<file path="config.mk">
export PLATFORM = ihp-sg13g2
export DESIGN_NAME = btc_utx2_enc
export DESIGN_NICKNAME = d
export VERILOG_FILES = /design/src/rtl/btc_utx2_enc.sv
export SDC_FILE = /design/constraint.sdc
export NUM_CORES = 1
export LEC_CHECK = 0
export BUFFER_PORTS_ARGS = -buffer_cell sg13g2_buf_2
export CAP_MARGIN = 20
export CORE_ASPECT_RATIO = 1.75
export CORE_UTILIZATION = 48
export DETAILED_ROUTE_END_ITERATION = 12
export GPL_TIMING_DRIVEN = 0
export PLACE_DENSITY = 0.79
export SYNTH_ARGS = -nofsm -noshare
export SYNTH_HDL_FRONTEND = slang
export SYNTH_SLANG_ARGS = --single-unit
</file>
<file path="constraint.sdc">
create_clock -name clock -period 3 [get_ports clock]
set_input_delay 0.3 -clock clock [delete_from_list [all_inputs] [get_ports clock]]
set_output_delay 0.3 -clock clock [all_outputs]
set_load 0.05 [all_outputs]
</file>
<file path="src/rtl/btc_utx2_enc.sv">
// btc_utx2_enc: sequential UTX2 block encoder.
// Loads 16 RGB555 pixels, picks luma endpoints, emits 2-bit selectors.
module btc_utx2_enc (
   input  logic        clock,
   input  logic        reset,
   input  logic [15:0] pixIn,
   input  logic        pixInValid,
   output logic        pixInReady,
   output logic [63:0] blkOut,
   output logic        blkOutValid,
   input  logic        blkOutReady,
   output logic        busy
);

   typedef enum logic [1:0] {
      LOAD  = 2'd0,
      QUANT = 2'd1,
      DONE  = 2'd2
   } state_t;

   state_t      state;
   state_t      state_nxt;

   logic [3:0]  idx;
   logic [3:0]  qidx;
   logic [14:0] pix [16];
   logic [6:0]  ymin;
   logic [6:0]  ymax;
   logic [14:0] color_a;
   logic [14:0] color_b;
   logic [31:0] sel;

   logic [6:0]  y_in;
   logic [6:0]  y_q;
   logic [11:0] rg;
   logic [11:0] dd;
   logic [11:0] d16;
   logic [11:0] t3;
   logic [11:0] t8;
   logic [11:0] t13;
   logic [1:0]  code;
   logic        first;
   logic        unused_bit15;

   // Bit 15 of the input pixel carries no colour information.
   assign unused_bit15 = pixIn[15];

   function automatic logic [6:0] luma(input logic [14:0] p);
      return {2'b00, p[14:10]} + {1'b0, p[9:5], 1'b0} + {2'b00, p[4:0]};
   endfunction

   assign y_in  = luma(pixIn[14:0]);
   assign y_q   = luma(pix[qidx]);
   assign first = (idx == 4'd0);

   // Threshold compare of the current pixel against the endpoint span.
   always_comb begin
      rg   = {5'b0, ymax - ymin};
      dd   = {5'b0, y_q - ymin};
      d16  = dd << 4;
      t3   = rg * 12'd3;
      t8   = rg << 3;
      t13  = rg * 12'd13;
      code = 2'b00;
      if (d16 < t3) begin
         code = 2'b11;
      end else if (d16 < t8) begin
         code = 2'b01;
      end else if (d16 < t13) begin
         code = 2'b10;
      end
   end

   // State register.
   always_ff @(posedge clock) begin
      if (!reset) begin
         state <= LOAD;
      end else begin
         state <= state_nxt;
      end
   end

   // Next-state selection.
   always_comb begin
      state_nxt = state;
      unique case (state)
         LOAD: begin
            if (pixInValid && idx == 4'd15) begin
               state_nxt = QUANT;
            end
         end
         QUANT: begin
            if (qidx == 4'd15) begin
               state_nxt = DONE;
            end
         end
         DONE: begin
            if (blkOutReady) begin
               state_nxt = LOAD;
            end
         end
         default: state_nxt = LOAD;
      endcase
   end

   // Outputs are pure decodes of state and registered data.
   always_comb begin
      pixInReady  = (state == LOAD);
      blkOutValid = (state == DONE);
      busy        = (state != LOAD) || (idx != 4'd0);
      blkOut      = 64'h0;
      if (state == DONE) begin
         blkOut = {sel, 1'b0, color_b, 1'b0, color_a};
      end
   end

   // Pixel buffer, endpoint tracking and selector accumulation.
   always_ff @(posedge clock) begin
      if (!reset) begin
         idx     <= 4'd0;
         qidx    <= 4'd0;
         ymin    <= 7'd0;
         ymax    <= 7'd0;
         color_a <= 15'd0;
         color_b <= 15'd0;
         sel     <= 32'd0;
         for (int i = 0; i < 16; i++) begin
            pix[i] <= 15'd0;
         end
      end else begin
         unique case (state)
            LOAD: begin
               qidx <= 4'd0;
               if (pixInValid) begin
                  pix[idx] <= pixIn[14:0];
                  idx      <= idx + 4'd1;
                  if (first || y_in < ymin) begin
                     ymin    <= y_in;
                     color_a <= pixIn[14:0];
                  end
                  if (first || y_in > ymax) begin
                     ymax    <= y_in;
                     color_b <= pixIn[14:0];
                  end
               end
            end
            QUANT: begin
               sel[{qidx, 1'b0} +: 2] <= code;
               qidx                   <= qidx + 4'd1;
            end
            DONE: begin
               if (blkOutReady) begin
                  idx <= 4'd0;
               end
            end
            default: begin
               idx <= 4'd0;
            end
         endcase
      end
   end

endmodule

</file>
### Word level (Yosys, flattened, before mapping)

Memories as Yosys holds them, arrays and structs flattened. A register that Yosys moved wholly into a read port is not among the register bits.
Cells that the tools add are included.

| cells by class | value |
|---|---|
| eq/ne operators | 8 |
| reduce and logical (&&, ||, !) cells | 14 |
| divide/modulo/power cells | 0 |
| magnitude comparators | 5 |
| add/subtract/negate cells | 9 |
| $mul | 2 |
| bitwise logic cells | 1 |
| mux-type cells | 23 |
| shifts and indexed selects | 2 |

Operators with widths:

| operator | number |
|---|---|
| 64-bit 2-to-1 mux | 1 |
| 32-bit bitwise mux | 1 |
| 2-bit by 7-bit variable shift with 32-bit output (first input constant) | 1 |
| 2-bit by 7-bit indexed part select with 32-bit output | 1 |
| 4-bit 2-to-1 mux | 5 |
| 15-bit 2-to-1 mux | 1 |
| 15-bit OR reduction | 1 |
| 5-bit by 6-bit adder with 7-bit output | 2 |
| 7-bit by 5-bit adder with 7-bit output | 2 |
| 7-bit subtractor | 2 |
| 2-bit 2-to-1 mux | 6 |
| 4-bit case mux with 3 select lines | 1 |
| 3-bit AND reduction | 4 |
| 11-bit by 10-bit less-than comparator with 1-bit output | 1 |
| 11-bit less-than comparator | 1 |
| 11-bit by 9-bit less-than comparator with 1-bit output | 1 |
| 7-bit by 4-bit multiplier with 11-bit output (second input constant) | 1 |
| 7-bit by 2-bit multiplier with 9-bit output (second input constant) | 1 |
| 4-bit by 1-bit adder with 4-bit output (second input constant) | 2 |
| 4-bit == test (second input constant) | 2 |
| 4-bit case mux with 2 select lines | 1 |
| 7-bit greater-than comparator | 1 |
| 7-bit less-than comparator | 1 |
| 5-bit negation with 7-bit output | 1 |
| other kinds (13) | 23 |

| storage, ports and cells | value |
|---|---|
| memories kept | 1 |
| flip-flop bits (word level) | 86 |
| output and inout port bits | 67 |
| memory bits (read-only) | 0 |
| input port bits | 20 |
| bits in writable memories | 240 |
| word-level logic and storage cells | 73 |
| latch bits | 0 |

Memory list:

| memory | words | width | rd ports | clocked after Yosys merged registers in | wr ports | RTL line | RTL |
|---|---|---|---|---|---|---|---|
| pix | 16 | 15 | 1 | 1 | 16 | 26 | `logic [14:0] pix [16];` |

### Longest topological paths before layout

Gate-level depths: netlist of run 1.

| logic depth | value |
|---|---|
| depth in word-level cells | 9 |
| gate-level depth with buffers | 26 |
| mapped depth without buffers | 16 |

### Worst setup path before layout of run 1

OpenSTA, ideal clock, no wires.

| timing | value |
|---|---|
| kind | register to register |
| start | register ymin[1] |
| end | register sel[11] |
| path buffers | 10 |
| setup slack | 9 ps |
| clock period less this slack | 2,991 ps |
| library setup time | 121 ps |
| stages on the path, launching flop included | 27 |
| data required time | 2,879 ps |
| arrival time | 2,869 ps |
| cell sequence | dfrbpq_1 buf_16 nand2b_2 buf_8 a221oi_1 buf_8 or3_2 buf_8 and3_2 buf_8 o21ai_1 a221oi_1 buf_2 or2_1 buf_2 a221oi_1 or4_1 buf_2 nor2_2 xnor2_1 a221oi_1 nor4_2 o21ai_1 a221oi_1 buf_4 buf_16 o21ai_1 |

| on the way | value |
|---|---|
| longest elaborated chain between the ends | 8 |
| elaborated cells between the ends (all ways) | 12 |
| those cells by class | 2 x add/sub; 2 x mul; 3 x order compare; 1 x shift; 4 x mux |

RTL lines:

| what | RTL line | RTL |
|---|---|---|
| start: declaration | 27 | `logic [6:0] ymin;` |
| start signal: assignment | 138 | `ymin <= y_in;` |
| 7-bit subtractor | 58 | `rg = {5'b0, ymax - ymin};` |
| 7-bit by 4-bit multiplier with 11-bit output | 63 | `t13 = rg * 12'd13;` |
| 11-bit less-than comparator | 69 | `end else if (d16 < t13) begin` |
| 2-bit 2-to-1 mux | 69 |  |
| 2-bit 2-to-1 mux | 67 | `end else if (d16 < t8) begin` |
| 2-bit 2-to-1 mux * | 65 | `if (d16 < t3) begin` |
| 2-bit by 7-bit indexed part select with 32-bit output * | 148 | `sel[{qidx, 1'b0} +: 2] <= code;` |
| 32-bit bitwise mux * | 148 |  |
| end signal: indexed assignment | 148 |  |
| end: declaration | 31 | `logic [31:0] sel;` |

Every way passes the cells marked *; elsewhere a longest branch is shown, timed or not.
A chain may end at the register's enable or synchronous reset.

==> results of run 1 <==
## logic make-up after synthesis
family | Yosys count
other | 2
buffers and inverters | 311
muxes | 135
DFF | 330
xor gates and xnor gates | 83
AOI/OAI and AO/OA | 490
and+or+nand+nor | 1057
## registers in the layout, indices dropped and copies added, names as in the netlist, named ones only
register	count
pix	240
sel	32
color_a	15
color_b	15
ymax	7
ymin	7
idx	4
qidx	4
state	2
## per-stage QoR
stage	hold slack [ps]	setup TNS, ps	total power, W	worst slack, ps
final	239	-17510	0.0153	-648
after global routing	193	-23370	0.0158	-835
after CTS	197	-16430	0.0152	-573
after floorplan	265	0	0.00895	9.24
after global placement	277	-27390	0.00972	-1000
after detailed placement	283	-125980	0.0100	-3850
## metal layers
layer | global-route usage | wire length, um | vias up
Metal5 | 0 | 309 | -
Metal2 | 0.370 | 51100 | 9860
Metal3 | 0.155 | 34900 | 1827
Metal4 | 0.0947 | 26700 | 65
Metal1 | - | - | 9573
## power by group through the flow
| stage | Combinational, W | Clock (W) | Sequential, W |
|---|---|---|---|
| 2_1_floorplan | 0.00280 | 0 | 0.00615 |
| 3_3_place_gp | 0.00356 | 0 | 0.00617 |
| 3_5_place_dp | 0.00384 | 0 | 0.00617 |
| 4_1_cts | 0.00485 | 0.00418 | 0.00612 |
| 5_1_grt | 0.00535 | 0.00434 | 0.00613 |
| 6_report | 0.00500 | 0.00421 | 0.00612 |
## tightest hold or removal path, stage by stage
cell and delay [ps]:
buf_2 60, nand2b_1 70, a21oi_1 60
## what timing repair did
| item | in CTS | in global routing |
|---|---|---|
| pin swaps | 51 | 41 |
| setup buffers | 68 | 23 |
| gates resized for setup | 146 | 33 |
| endpoints found under the hold margin | 0 | 0 |
| endpoints found under the setup margin | 52 | 52 |
## final cells by class
type	count	area [um^2]
buffer	267	2680
clock buffer	58	2630
fill	3870	30900
inverter	34	192
multi-input combinational	1765	18500
sequential	330	16200
tie	332	2410
timing repair buffer	344	3610
## worst min-delay path by stage
| stage | startpoint | end | cells after the start |
|---|---|---|---|
| final | blkOutReady | state[1]$_SDFFE_PN0P_ | 3 |
| after global placement | sel[31]$_SDFFE_PN0P_ | sel[31]$_SDFFE_PN0P_ | 2 |
| after global routing | blkOutReady | state[1]$_SDFFE_PN0P_ | 3 |
| after CTS | blkOutReady | state[1]$_SDFFE_PN0P_ | 3 |
| after detailed placement | sel[5]$_SDFFE_PN0P_ | sel[5]$_SDFFE_PN0P_ | 2 |
| after floorplan | sel[3]$_SDFFE_PN0P_ | sel[3]$_SDFFE_PN0P_ | 2 |
## cells in the final DEF, fill, tap and decap left out, types with 11 or more instances in the layout
cell type	n
nand3b_1	11
mux2_1	60
a221oi_1	27
mux4_1	71
nand2_1	573
buf_4	37
xnor2_1	53
nor3_1	28
or2_1	21
tiehi	330
buf_2	115
buf_1	404
inv_1	32
buf_8	33
a22oi_1	24
o21ai_1	344
a21oi_2	12
xor2_1	30
nand3_1	46
a21o_1	12
nor2_1	118
a21oi_1	69
nor2b_1	21
nand2b_1	34
buf_16	80
nand4_1	20
dfrbpq_1	329
and2_1	127
==> summary.md, run 1 <==
| Metric | Value |
|---|---|
| Status | complete, but fails checks |
| Failing checks | setup timing |
| Final Hold Fails | 0 |
| Final core utilization | 0.599 |
| Sw Share | 0.266 |
| Sequential power share | 0.399 |
| Die Width | 246 um |
| Drt initial violations | 2417 |
| Levels on crit path | 27 |
| Synth Cell Area | roughly 37000 um^2 |
| DRC | 0 |
| Die H | 404 um |
| Worst Path Required | ~3200 ps |
| Clock network fraction of design power | 0.275 |
| Synthesized flop and latch total | 330 |
| Final #Nets | roughly 3.1k |
| IO Pins | 87 |
| MaxCap Viol Count | 0 |
| XOR/XNOR Fraction of Synth Area | 0.0323 |
| Crit-path slowest cell | mux2_2 |
| P_int | around 0.011 W |
| HP Class | input port to flip-flop |
| Multiplexer area fraction after synthesis | 0.104 |
| Slowest stage delay, CP | between 200 and 300 ps |
| Antenna cells | 0 |
| FP Rows | 97 |
| Final Slew Violations | 0 |
| Die Area | 99200 um^2 |
| Num CTS Buffers | slightly above 50 |
| Clock tree from TritonCTS | built |
| Crit-path max FO | 8 |
| Number of port buffers | a little over 70 |
| Total GRT Usage | 0.146 |
| Average size of a mapped cell | 15.5 um^2 |
| Tcrit/Tclk final | 1.22 |
| Via Count | 21.3k |
| Post-route cell area | 46200 um^2 |
| WS Path Type | flip-flop to flip-flop |
| Syn Inst Count | 2408 |
| Arrival @ worst endpoint | 3800 ps |
| DP Cell Count | approximately 3.0k |
| Max_slew headroom | 0.812 |
| Netlist cell types | 42 |
| Root Buffer | buf_16 |
| CP bufs+invs | 13 |
| Leading area contributor after synthesis | dfrbpq_1 |
| Fmax | 274 MHz |
| Fraction of layout instances using a drive strength above 1 | 0.101 |
| CP endpoint kind | flip-flop |
| Final setup fails | 32 |
| Vias in the first global route | 19.2k |
| Fin cells | ~3.1k |
| Net Switching | 0.00408 W |
| Hpwl dp | between 90000 and 100000 um |
| Final setup margin | -648 ps |
| Largest family of logic cells by synthesized area | simple AND/OR/NAND/NOR gates |
| Worst skew pair latency | 280 ps |
| Longest Clk Path Bufs | 3 |
| Worst path top cell family by delay | buffers and inverters |
| Largest cells by area after synthesis | dfrbpq_1 43%, nand2_1 11%, o21ai_1 8.4% |
| Starting Density | 0.484 |
| Unrepaired setup endpoints after global routing | true |
| Worst setup path end | sel[29]$_SDFFE_PN0P_ |
| GRT overflow | 0 |
| CTS sink cnt | 330 |
| Worst reg-to-reg setup slack | -650 ps |
| Antenna violations before repair | 0 |
| DRT Pass-1 Iters | 5 |
| Post-Route WL | 113000 um |
| Count leader, synth | nand2_1 |
| Clock-pin slew on the worst setup and hold paths | 30 ps |
| Min Tclk post-route | 3650 ps |
| VDD IR-drop max | roughly 0.0078 V |
| Worst-case reg-to-reg path depth | 27 |
| Routability cong. | 0.544 |
| Slew @ Worst Pin | 472 ps |
| WL/cell | 36.1 um |
| Mean number of vias per cell | approximately 6.8 |
| Area growth, synth to finish | 23.8% |
| YS warnings | 1 |
| Largest net degree at the start of global routing | 9 |
| Final ANT Viol Nets | 0 |
| Top_reg_cell synth | dfrbpq_1 |
| Pleak | approximately 2300 nW |
| First-pass GRT wire length | between 150000 and 200000 um |
| Htree depth | 3 |
| Core Box Area | between 70000 and 80000 um^2 |
| Post-synth top area share | 0.433 |
| Compound-gate portion of the synthesized area | 0.126 |
| Pins over their fanout limit | 0 |
| Crit Reg-Reg Endpoint | sel[29]$_SDFFE_PN0P_ |
| Post-DP Area | 41700 um^2 |
| Final Skew | 9.96 ps |
| Sequential area share after synthesis | 0.433 |
| Synth cell count leaders | 578 x nand2_1, 344 x o21ai_1, 330 x dfrbpq_1 |
| Pwr per Cell Area | 332 nW/um^2 |
| Simple-gate share of the synthesized area | 0.230 |
| Share of total power in combinational logic | 0.326 |
| TAP cells | 0 |
| Crit path top cell by count | buf_8 |
| Worst Setup Start Kind | flip-flop |
| Hold_buf cts | 0 |
(Power assumes the default switching activity.)
==> run 2: changes to the inputs <==
--- a/config.mk
+++ b/config.mk
@@ -9,6 +9,7 @@
 export CAP_MARGIN = 20
 export CORE_ASPECT_RATIO = 1.75
 export CORE_UTILIZATION = 48
+export CTS_BUF_LIST = sg13g2_buf_2 sg13g2_buf_4 sg13g2_buf_8
 export DETAILED_ROUTE_END_ITERATION = 12
 export GPL_TIMING_DRIVEN = 0
 export PLACE_DENSITY = 0.79
==> run 2 against run 1 <==
The run still ends with setup timing unresolved. Critical path depth up 1. First-iteration DRC count down 7.7%. Combinational power up 3%. Global-route usage down 0.16 points. Non-clock buffer count up 11. Critical path type unchanged. Critical endpoint unchanged.
==> summary.md, run 2 (synthesis gave the netlist of run 1 again) <==
| Metric | Value |
|---|---|
| Status | complete, but fails checks |
| Failing checks | setup timing |
| Routability cong. | approximately 0.54 |
| Htree depth | 3 |
| Place WS | -3850 ps |
| Mean number of vias per cell | 6.72 |
| Final Slew Violations | 0 |
| First-pass GRT wire length | between 150000 and 200000 um |
| Clock-pin slew on the worst setup and hold paths | 40 ps |
| Crit-path slowest cell | or4_1 |
| Total GRT Usage | 0.145 |
| Arrival @ worst endpoint | roughly 3700 ps |
| Largest Register | pix |
| Crit-path max FO | 8 |
| Worst Path Required | around 3200 ps |
| Final Hold Fails | 0 |
| Number of port buffers | just over 70 |
| Sequential power share | 0.441 |
| Metal2 Wirelength | 51800 um |
| CTS sink cnt | 330 |
| Worst Setup Start Kind | flip-flop |
| GRT overflow | 0 |
| WS Path Type | flip-flop to flip-flop |
| Post-Route WL | 112000 um |
| Largest net degree at the start of global routing | 9 |
| Antenna violations before repair | 0 |
| Clock tree from TritonCTS | built |
| CP endpoint kind | flip-flop |
| Unrepaired setup endpoints after global routing | true |
| Fraction of layout instances using a drive strength above 1 | 0.104 |
| Fin cells | 3141 |
| Largest registers | pix: 240 flops, sel: 32 flops |
| Core Box Area | 77100 um^2 |
| FP Rows | 97 |
| Clock network fraction of design power | 0.187 |
| Hold_buf cts | 0 |
| Slowest stage delay, CP | 290 ps |
| DP Cell Count | roughly 3.0k |
| Worst skew pair latency | between 300 and 400 ps |
| Commonest non-fill, non-tap cells in the layout | 571 x nand2_1, 406 x buf_1, 344 x o21ai_1 |
| WL/cell | 35.7 um |
| Die H | ~400 um |
| Net Switching | 0.00390 W |
| Final setup fails | 32 |
| DRC | 0 |
| Num CTS Buffers | 51 |
| Root Buffer | buf_8 |
| Final Skew | 11.7 ps |
| Share of total power in combinational logic | 0.372 |
| Metal4 wire len | 25300 um |
| TAP cells | 0 |
| Die Area | 99200 um^2 |
| P_int | 0.00994 W |
| Max_slew headroom | 0.815 |
| Final ANT Viol Nets | 0 |
| DRT Pass-1 Iters | 5 |
| Vias in the first global route | 19.1k |
| Die Width | 246 um |
| Largest register FFs | 240 |
| Starting Density | 0.484 |
| MaxCap Viol Count | 0 |
| Area growth, synth to finish | 21.0% |
| Final #Nets | between 3k and 4k |
| Via Count | 21.1k |
| Hpwl dp | 90000 um |
| IO Pins | 87 |
| Pwr per Cell Area | 307 nW/um^2 |
| Sw Share | 0.281 |
| HP Class | input port to flip-flop |
| Longest Clk Path Bufs | 3 |
| Drt initial violations | 2231 |
| Metal3 wire length | 34800 um |
| Final setup margin | -559 ps |
| Min Tclk post-route | 3560 ps |
| Pleak | approximately 2300 nW |
| VDD IR-drop max | approximately 0.010 V |
| Tcrit/Tclk final | 1.19 |
| Fmax | between 200 and 300 MHz |
| Commonest non-fill, non-tap cell in the layout | nand2_1 |
| Crit path top cell by count | a221oi_1 |
| Slew @ Worst Pin | 464 ps |
| Pins over their fanout limit | 0 |
| Antenna cells | 0 |
## run 2: changes by cell type in the layout (fill, tap and decap cells not counted), sizes merged
cell / delta
inv: +1
buf: +10
## run 2: worst max-delay path, delay by kind of cell, from the launching register on
family          cells  cell delay (ps)
xor+xnor            1              110
buf+inv            12             1220
simple gates        8              940
compound gates      7              960
flops               1              200
## run 2: per-layer routing
metal	part of all wire	global-route usage	vias to the layer above
Metal4	0.23	0.0936	54
Metal3	0.31	0.154	1737
Metal2	0.46	0.366	9722
Metal5	0.0022	0	-
Metal1	-	-	9585
## run 2: final cells by class
class	count	area, um^2
tie	332	2410
multi-input combinational	1765	18500
clock inverter	1	18.1
timing repair buffer	358	3830
inverter	34	200
clock buffer	57	1340
buffer	264	2650
fill	3999	32000
sequential	330	16200
## run 2: worst paths after layout
kind | start | cells past startpoint | to | slack, ps
worst max-delay path | ymin[1]$_SDFFE_PN0P_ | 28 | sel[29]$_SDFFE_PN0P_ | -560
worst min-delay path | blkOutReady | 3 | state[1]$_SDFFE_PN0P_ | 220
worst max register to register | ymin[1]$_SDFFE_PN0P_ | 28 | sel[29]$_SDFFE_PN0P_ | -560
worst min register to register | sel[5]$_SDFFE_PN0P_ | 2 | sel[5]$_SDFFE_PN0P_ | 290
## run 2: per-stage QoR
| step | utilization | total power [W] | instance area (um^2) | TNS [ps] | hold WS (ps) |
|---|---|---|---|---|---|
| after detailed placement | 0.541 | 0.0100 | 41700 | -125980 | 283 |
| final | 0.585 | 0.0138 | 45100 | -14310 | 216 |
| after global placement | 0.523 | 0.00972 | 40400 | -27390 | 277 |
| after global routing | 0.585 | 0.0143 | 45100 | -20760 | 178 |
| after CTS | 0.580 | 0.0137 | 44700 | -13450 | 176 |
| after floorplan | - | 0.00895 | 39700 | 0 | 265 |
## run 2: what timing repair did
item,in CTS,in global routing
endpoints found under the setup margin,52,52
pin swaps,55,64
setup buffers,73,33
gates resized for setup,150,45
gates cloned,0,0
## run 2: power by group through the flow
stage	Clock [W]	Sequential (W)	Combinational, W
after floorplan	0	0.00615	0.00280
after global placement	0	0.00617	0.00356
after detailed placement	0	0.00617	0.00384
after CTS	0.00255	0.00611	0.00500
after global routing	0.00270	0.00611	0.00549
final	0.00258	0.00611	0.00515
==> run 3: changes to the inputs <==
--- a/config.mk
+++ b/config.mk
@@ -5,6 +5,7 @@
 export SDC_FILE = /design/constraint.sdc
 export NUM_CORES = 1
 export LEC_CHECK = 0
+export ABC_AREA = 1
 export BUFFER_PORTS_ARGS = -buffer_cell sg13g2_buf_2
 export CAP_MARGIN = 20
 export CORE_ASPECT_RATIO = 1.75
==> run 3 against run 2 <==
The flow still finishes with violations (setup timing). Routed wire length is 16% lower. Final cell count decreased by 6.4%. First-iteration DRC count decreased by 5.9%. Non-clock buffer count is 196 lower. Clock skew up 3.4 ps. Die area is 9.9% lower. Worst setup slack improved by 210 ps. Hold slack better by 38 ps. Synthesized cell count down 3.8%.
==> summary.md, run 3 <==
| Metric | Value |
|---|---|
| Status | complete, but fails checks |
| Min Tclk post-route | between 3000 and 4000 ps |
| Count leader, synth | nand2_1 |
| Synth Cell Area | 33100 um^2 |
| Average size of a mapped cell | 14.3 um^2 |
| Htree depth | 3 |
| Pleak | 2000 nW |
| Antenna violations before repair | 0 |
| Largest cells by area after synthesis | dfrbpq_1 49%, o21ai_1 12%, nand2_1 11% |
| HP Class | input port to flip-flop |
| Largest Register | pix |
| Die Width | 234 um |
| FP Rows | 91 |
| Die H | 383 um |
| Synthesized flop and latch total | 330 |
| Final #Nets | approximately 3k |
| DP Cell Count | 2836 |
| Largest registers | pix: 240 flops, sel: 32 flops |
| Fraction of layout instances using a drive strength above 1 | 0.101 |
| Final Skew | roughly 15 ps |
| Arrival @ worst endpoint | 3530 ps |
| GRT overflow | 0 |
| Leading area contributor after synthesis | dfrbpq_1 |
| Final Hold Fails | 0 |
| Antenna cells | 0 |
| Slew @ Worst Pin | 567 ps |
| Top_reg_cell synth | dfrbpq_1 |
| Netlist cell types | 33 |
| CTS sink cnt | 330 |
| Die Area | 89400 um^2 |
| Num CTS Buffers | 51 |
| First-pass GRT wire length | 134000 um |
| DRT Pass-1 Iters | 5 |
| Mean number of vias per cell | 6.44 |
| Worst Setup Start Kind | flip-flop |
| Setup total negative slack | -9300 ps |
| Drt initial violations | 2100 |
| Largest net degree at the start of global routing | 9 |
| Area growth, synth to finish | 19.3% |
| Worst Path Required | 3190 ps |
| Final setup margin | -346 ps |
| IO Pins | 87 |
| Post-synth top area share | 0.488 |
| Starting Density | 0.486 |
| Unrepaired setup endpoints after global routing | true |
| Footprint of the multi-input gates | 13900 um^2 |
| Root Buffer | buf_8 |
| Sequential area share after synthesis | 0.488 |
| Syn Inst Count | 2317 |
| Pwr per Cell Area | 285 nW/um^2 |
| Max_slew headroom | 0.774 |
| TAP cells | 0 |
| Crit-path slowest cell | dfrbpq_2 |
| Final ANT Viol Nets | 0 |
| Post-Route WL | 94400 um |
| Tcrit/Tclk final | 1.12 |
| Routability cong. | 0.578 |
| Number of port buffers | 67 |
| Clock-pin slew on the worst setup and hold paths | 30 ps |
| Clock tree from TritonCTS | built |
| Fmax | 299 MHz |
| CP endpoint kind | flip-flop |
| Hpwl dp | roughly 76000 um |
| WL/cell | 32.1 um |
| Final core utilization | 0.580 |
| Largest register FFs | between 200 and 250 |
| MaxCap Viol Count | 0 |
| Pins over their fanout limit | 0 |
| YS warnings | 1 |
| Fillers | 3720 |
| VDD IR-drop max | 0.00907 V |
| Crit-path max FO | 8 |
| Longest Clk Path Bufs | 3 |
| Vias in the first global route | approximately 17k |
| Reg area | 16200 um^2 |
| Slowest stage delay, CP | between 200 and 250 ps |
| Commonest non-fill, non-tap cells in the layout | 497 x nand2_1, 421 x o21ai_1, 330 x tiehi |
| Crit path top cell by count | buf_8 |
| WS Path Type | flip-flop to flip-flop |
| Failing checks | setup timing |
| DRC | 0 |
| Worst skew pair latency | 320 ps |
| Core Box Area | 68200 um^2 |
| Fin cells | approximately 3k |
| Commonest non-fill, non-tap cell in the layout | nand2_1 |
| Via Count | between 15k and 20k |
| Total GRT Usage | 0.136 |
| Hold_buf cts | 0 |
| Synth cell count leaders | 501 x nand2_1, 421 x o21ai_1, 330 x dfrbpq_1 |
| Final setup fails | 32 |
| Final Slew Violations | 0 |
run 3: cell count changes after synthesis, sizes merged, moves of 22 or more:
cell / before / now
nor3: 33 / 8
mux2: 64 / 1
a21oi: 81 / 200
mux4: 71 / 0
or2: 22 / 0
nand2: 578 / 522
and2: 127 / 3
nand3: 46 / 161
o21ai: 344 / 421
buf: 277 / 192
inv: 34 / 207
run 3: worst paths after layout:
check | to | startpoint | depth (start not counted) | slack (ps)
min reg2reg | pix[4][12]$_SDFFCE_PN0P_ | pix[4][12]$_SDFFCE_PN0P_ | 2 | 290
min | color_b[1]$_SDFFE_PN0P_ | pixIn[1] | 3 | 250
max reg2reg | sel[5]$_SDFFE_PN0P_ | flip-flop | 35 | -350
max | sel[5]$_SDFFE_PN0P_ | flip-flop | 35 | -350
run 3: cell type report:
type,instances,area share
flip-flops and latches,330,0.409
multi-input cells,1586,0.351
repair buffers,235,0.0633
tie cells,332,0.0609
plain buffers,191,0.0519
clock buffers,57,0.0340
inverters,207,0.0294
clock inverters,1,0.000459
run 3: cell families (layout without fill, tap and decap cells):
group                  Yosys count  count (layout)  synth area share
flip-flops                     330             330             0.488
other                            2             332          0.000438
AND/OR/NAND/NOR                891             891             0.213
multiplexers                     1               1          0.000548
XOR/XNOR                        53              53            0.0232
AO/OA/AOI/OAI                  641             641             0.180
buffers and inverters          399             691            0.0955
run 3: what timing repair did:
item	4_1_cts	5_1_grt
resized for setup	99	30
setup endpoints to repair	32	33
setup buffers	20	27
pin swaps	19	18
hold endpoints to repair	0	0
run 3: per-stage QoR:
step,instance area [um^2],power (W),worst slack [ps],hold WS [ps]
floorplan,35500,0.00800,440,266
global placement,36100,0.00845,-164,277
detailed placement,37000,0.00856,-2140,279
CTS,39200,0.0111,-334,207
global route,39500,0.0117,-520,223
finish,39500,0.0113,-346,254
run 3: layer usage:
metal | up-vias | global-route usage | wire (um)
Metal1 | 8707 | - | -
Metal2 | 8646 | 0.348 | 43800
Metal3 | 1521 | 0.151 | 29800
Metal4 | 51 | 0.0700 | 20300
Metal5 | - | 0.000738 | 384
run 3: worst max-delay path, delay by kind of cell, from the launching register on:
kind                   cells  cell delay [ps]
AND/OR/NAND/NOR           15             1250
buffers and inverters     16             1240
flip-flops                 1              210
AO/OA/AOI/OAI              4              480
run 3: power breakdown:
group | switching, W | internal [W]
Clock | 0.00116 | 0.00140
Combinational | 0.00167 | 0.000925
Sequential | 0.0000290 | 0.00609
